**src/rtl/store_write_master_if.sv**
```systemverilog
// rtl/store_write_master_if.sv - store request and Avalon-style write bus bundle
interface store_write_master_if;
   logic        start;
   logic [1:0]  size;
   logic [31:0] addr;
   logic [31:0] data;
   logic        busy;
   logic        done;
   logic        err;
   logic [31:0] address;
   logic        write;
   logic [31:0] writedata;
   logic [3:0]  byteenable;
   logic        waitrequest;

   modport master (
      input  start, size, addr, data, waitrequest,
      output busy, done, err, address, write, writedata, byteenable
   );

   modport slave (
      output start, size, addr, data, waitrequest,
      input  busy, done, err, address, write, writedata, byteenable
   );
endinterface

```
**src/rtl/store_write_master.sv**
```systemverilog
// rtl/store_write_master.sv - SB/SH/SW lane alignment and write hold with stall timeout
module store_write_master #(
   parameter int TIMEOUT = 255
) (
   input  logic                   i_clk,
   input  logic                   i_reset,
   store_write_master_if.master   io_bus
);
   localparam int CW = (TIMEOUT < 2) ? 1 : $clog2(TIMEOUT + 1);
   localparam logic [CW-1:0] TMO = CW'(TIMEOUT);

   localparam logic [0:0] S_IDLE  = 1'b0;
   localparam logic [0:0] S_WRITE = 1'b1;

   logic [0:0]    r_state;
   logic [CW-1:0] r_cnt;
   logic          r_done;
   logic          r_err;
   logic [31:0]   r_address;
   logic [31:0]   r_wdata;
   logic [3:0]    r_be;

   logic          w_legal;
   logic [3:0]    w_be;
   logic [31:0]   w_wd;
   logic [CW-1:0] w_cnt_inc;
   logic          w_timeout;

   always_comb begin
      w_legal = 1'b1;
      w_be    = 4'b0000;
      w_wd    = 32'h0;
      case (io_bus.size)
         2'b00: begin
            w_be = 4'b0001 << io_bus.addr[1:0];
            w_wd = {4{io_bus.data[7:0]}};
         end
         2'b01: begin
            w_be    = io_bus.addr[1] ? 4'b1100 : 4'b0011;
            w_wd    = {2{io_bus.data[15:0]}};
            w_legal = ~io_bus.addr[0];
         end
         2'b10: begin
            w_be    = 4'b1111;
            w_wd    = io_bus.data;
            w_legal = (io_bus.addr[1:0] == 2'b00);
         end
         default: w_legal = 1'b0;
      endcase
   end

   // Saturating stall count; abort on the edge that would make it reach TIMEOUT.
   assign w_cnt_inc = (r_cnt == {CW{1'b1}}) ? r_cnt : r_cnt + CW'(1);
   assign w_timeout = (TIMEOUT != 0) && (w_cnt_inc == TMO);

   always_ff @(posedge i_clk) begin
      if (i_reset) begin
         r_state   <= S_IDLE;
         r_cnt     <= '0;
         r_done    <= 1'b0;
         r_err     <= 1'b0;
         r_address <= 32'h0;
         r_wdata   <= 32'h0;
         r_be      <= 4'b0000;
      end else begin
         r_done <= 1'b0;
         r_err  <= 1'b0;
         case (r_state)
            S_IDLE: begin
               if (io_bus.start) begin
                  if (w_legal) begin
                     r_state   <= S_WRITE;
                     r_cnt     <= '0;
                     r_address <= {io_bus.addr[31:2], 2'b00};
                     r_wdata   <= w_wd;
                     r_be      <= w_be;
                  end else begin
                     r_err <= 1'b1;
                  end
               end
            end
            default: begin
               if (!io_bus.waitrequest) begin
                  r_state <= S_IDLE;
                  r_done  <= 1'b1;
               end else if (w_timeout) begin
                  r_state <= S_IDLE;
                  r_err   <= 1'b1;
               end else begin
                  r_cnt <= w_cnt_inc;
               end
            end
         endcase
      end
   end

   assign io_bus.busy       = (r_state == S_WRITE);
   assign io_bus.write      = (r_state == S_WRITE);
   assign io_bus.done       = r_done;
   assign io_bus.err        = r_err;
   assign io_bus.address    = r_address;
   assign io_bus.writedata  = r_wdata;
   assign io_bus.byteenable = r_be;
endmodule
```
**src/flat_wrapper.sv**
```systemverilog
// flat-port wrapper written by rule: the top's interface ports become plain ports
module store_write_master_flat 
#(
   parameter int TIMEOUT = 255
)
  (i_clk, i_reset, io_bus_start, io_bus_size, io_bus_addr, io_bus_data, io_bus_waitrequest, io_bus_busy, io_bus_done, io_bus_err, io_bus_address, io_bus_write, io_bus_writedata, io_bus_byteenable);
  store_write_master_if io_bus_i ();
  input  logic i_clk;
  input  logic i_reset;
  input wire logic [$bits(io_bus_i.start)-1:0] io_bus_start;
  input wire logic [$bits(io_bus_i.size)-1:0] io_bus_size;
  input wire logic [$bits(io_bus_i.addr)-1:0] io_bus_addr;
  input wire logic [$bits(io_bus_i.data)-1:0] io_bus_data;
  input wire logic [$bits(io_bus_i.waitrequest)-1:0] io_bus_waitrequest;
  output wire logic [$bits(io_bus_i.busy)-1:0] io_bus_busy;
  output wire logic [$bits(io_bus_i.done)-1:0] io_bus_done;
  output wire logic [$bits(io_bus_i.err)-1:0] io_bus_err;
  output wire logic [$bits(io_bus_i.address)-1:0] io_bus_address;
  output wire logic [$bits(io_bus_i.write)-1:0] io_bus_write;
  output wire logic [$bits(io_bus_i.writedata)-1:0] io_bus_writedata;
  output wire logic [$bits(io_bus_i.byteenable)-1:0] io_bus_byteenable;
  assign io_bus_i.start = io_bus_start;
  assign io_bus_i.size = io_bus_size;
  assign io_bus_i.addr = io_bus_addr;
  assign io_bus_i.data = io_bus_data;
  assign io_bus_i.waitrequest = io_bus_waitrequest;
  assign io_bus_busy = io_bus_i.busy;
  assign io_bus_done = io_bus_i.done;
  assign io_bus_err = io_bus_i.err;
  assign io_bus_address = io_bus_i.address;
  assign io_bus_write = io_bus_i.write;
  assign io_bus_writedata = io_bus_i.writedata;
  assign io_bus_byteenable = io_bus_i.byteenable;
  store_write_master #(.TIMEOUT(TIMEOUT)) u_core (.i_clk(i_clk), .i_reset(i_reset), .io_bus(io_bus_i));
endmodule
```
**config.mk**
```make
export PLATFORM = ihp-sg13g2
export DESIGN_NAME = store_write_master_flat
export DESIGN_NICKNAME = d
export VERILOG_FILES = /design/src/rtl/store_write_master_if.sv /design/src/rtl/store_write_master.sv /design/src/flat_wrapper.sv
export SDC_FILE = /design/constraint.sdc
export NUM_CORES = 1
export LEC_CHECK = 0
export ABC_AREA = 1
export BUFFER_PORTS_ARGS = -buffer_cell sg13g2_buf_4
export CORE_UTILIZATION = 44
export CTS_CLUSTER_SIZE = 7
export DETAILED_ROUTE_END_ITERATION = 8
export HOLD_SLACK_MARGIN = 0.15
export PLACE_DENSITY = 0.82
export SLEW_MARGIN = 15
export SYNTH_ARGS = -nofsm -noshare
export SYNTH_HDL_FRONTEND = slang
export SYNTH_SLANG_ARGS = --single-unit
```
**constraint.sdc**
```tcl
create_clock -name i_clk -period 2.3 [get_ports i_clk]
set_clock_uncertainty 0.05 [all_clocks]
set_input_delay 0.46 -clock i_clk [delete_from_list [all_inputs] [get_ports i_clk]]
set_output_delay 0.46 -clock i_clk [all_outputs]
set_load 0.02 [all_outputs]
```
==> metrics <==
Power Dens Cells 328 nW/um^2; die width 159 microns; post-route cell area 9740 sq um; CTS H-tree depth 4; n_taps 0; crit path launch type flip-flop; number of I/O pins 142; later-pin clock latency in the skew report 0.33 ns; Seq/Total Area, Yosys 56.2%; Static Leak 395 nW; routed vias/inst 5.38; Layout area overhead 45.0%; Tot GR Track Use 8.67%; CTS Buf Count 17; Routed Wire Length 16000 microns; final cell utilization of the core 65.5%; Reg2Reg Depth 11; initial antenna violation count 0; worst reg2reg setup slack 0.61 ns; fmax 0.590 GHz; max-fanout violation count 1; num rows 32; unrepaired setup endpoints after global routing no; Hold Path End u_core.io_bus.done$_SDFF_PP0_; DRC 0; Placed Cells 654; PortBufs 139; reg2reg end u_core.r_cnt[1]$_SDFFE_PP0P_; final setup fails 0; Cell variety after synth 22; CTS max path bufs 2; final layout net count 743; Worst Max-Slew Pin Slew 0.358 ns; gpl congestion 0.580; setup bufs post-CTS 0; Critical Path AT 1.86 ns; HPWL Detailed 13400 microns; Clock Sinks 77; CP max FO 8; Chip Height 159 microns; failing checks fanout limit; Final min period 1.69 ns; worst hold path type input port to flip-flop; setup TNS 0 ns; global route total overflow 0; most frequent cell after synthesis a21oi_1; CP required 2.47 ns; top sig layer Metal4; number of global-route vias before repair 3719; ys flop type dfrbpq_1; relative slew slack 85.7%; Die Area 25100 sq um; synthesized cell area 6720 sq um; Synth top area share 56.2%; # Max-Cap Violations 0; Mean Syn Cell Area 15.7 sq um; Metal4 WL post-DR 264 microns; antenna diode count 0; Root Driver buf_4; Setup crit end kind flip-flop; number of cells upsized or downsized after cts 0; Metal3 Wirelength 7160 microns; Avg WL per Cell 23.8 microns; Yosys reg bits 77; fin crit share 73.7%; post-synth top area cell dfrbpq_1; cts hold-fix bufs 0; Placed Instance Area 9330 sq um; Min Hold Slack 0.221 ns; kind of critical path flip-flop to flip-flop; min-delay src io_bus_waitrequest; layout cell share with drive strength beyond 1 25.1%; first-pass GRT wire length 24900 microns; Routed Antenna Nets 0; Core Region 14900 sq um; drt first pass iters 4; endpoints failing hold 0; largest cells by area after synthesis dfrbpq_1 56%, a21oi_1 12%, o21ai_1 6.3%; largest net degree at the start of global routing 17; vias 3629; CTS clk-pin slew, worst paths 0.03 ns; WL Metal2 8610 microns; reg2reg start u_core.r_cnt[0]$_SDFFE_PP0P_; CTS tree done; status finished with violations; max-slew violations 0; initial drt markers 173; Initial Util 45.2%; VDD IR max 4.72 mV; top post-synthesis cells by count 91 x a21oi_1, 77 x dfrbpq_1, 47 x inv_1, 47 x o21ai_1, 39 x nand2_1; Warnings, synthesis 1; Layout Cells excl Fill 674; hold-critical path depth 2; Syn Inst Count 429
[power breakdown]
part	total [mW]	internal (mW)	switching, mW
combinational	0.386	0.178	0.208
clock	0.867	0.528	0.339
sequential	1.95	1.91	0.0326
[registers in the layout, indices dropped and copies added, names as in the netlist]
register	flops
u_core.io_bus.writedata	32
u_core.io_bus.address	30
u_core.r_cnt	8
u_core.io_bus.byteenable	4
u_core.io_bus.busy	1
u_core.io_bus.done	1
u_core.io_bus.err	1
[layout make-up]
class                           count  area (sq um)
Clock buffer                       17           392
Clock inverter                      3          16.3
Fill cell                         737          5120
Inverter                           50           278
Multi-Input combinational cell    272          2420
Sequential cell                    77          3770
Tie cell                           79           573
Timing Repair Buffer              176          2290
[critical path: stages (launching register included)]
cell and delay [ns]:
dfrbpq_1 0.26, nand2_2 0.08, nor3_2 0.11, nand4_1 0.33, nand2_1 0.15, nand2_1 0.09, nor2_2 0.09, nand2_2 0.13
nand2_2 0.14, nand2_1 0.07, nand2_1 0.04, nor2b_1 0.04
[routing by layer]
metal   vias to the layer above  track usage (%)
Metal1                     1909                -
Metal2                     1659             22.4
Metal3                       61             13.3
Metal4                        0            0.107
Metal5                        -                0
[worst max-delay path by stage]
stage,startpoint,endpoint,slack [ns],depth (start not counted)
2_1_floorplan,io_bus_size[0],u_core.io_bus.writedata[15]$_SDFFE_PP0P_,0.90,9
3_3_place_gp,io_bus_addr[1],u_core.io_bus.address[7]$_SDFFE_PP0P_,0.61,10
3_5_place_dp,io_bus_addr[1],u_core.io_bus.writedata[27]$_SDFFE_PP0P_,0.50,11
4_1_cts,u_core.r_cnt[0]$_SDFFE_PP0P_,u_core.r_cnt[1]$_SDFFE_PP0P_,0.62,11
5_1_grt,u_core.r_cnt[0]$_SDFFE_PP0P_,u_core.r_cnt[2]$_SDFFE_PP0P_,0.44,11
6_report,u_core.r_cnt[0]$_SDFFE_PP0P_,u_core.r_cnt[1]$_SDFFE_PP0P_,0.61,11
[kinds of logic (layout without fill, tap and decap cells)]
logic type             Yosys count  after routing  share of synthesized area [%]
AO/OA/AOI/OAI                  158            158                           22.0
XOR/XNOR                         3              3                          0.648
buffers and inverters           78            246                           7.54
flip-flops                      77             77                           56.2
other                            2             79                          0.216
AND/OR/NAND/NOR                111            111                           13.5
[cell usage in the layout (no fill, tap or decap), types with 17 or more instances in the layout]
master,count
buf_1,37
tiehi,77
dfrbpq_1,77
inv_1,50
a22oi_1,17
buf_4,140
a21oi_1,91
nor2_1,35
nand2_1,39
o21ai_1,47
[stage by stage]
| step | setup slack (ns) | total power, mW |
|---|---|---|
| after global placement | 0.608 | 2.33 |
| after global routing | 0.444 | 3.31 |
| final | 0.606 | 3.20 |
| after floorplan | 0.901 | 2.14 |
| after CTS | 0.616 | 3.22 |
| after detailed placement | 0.501 | 2.35 |
Note: power is estimated with default switching activity, not from simulation.
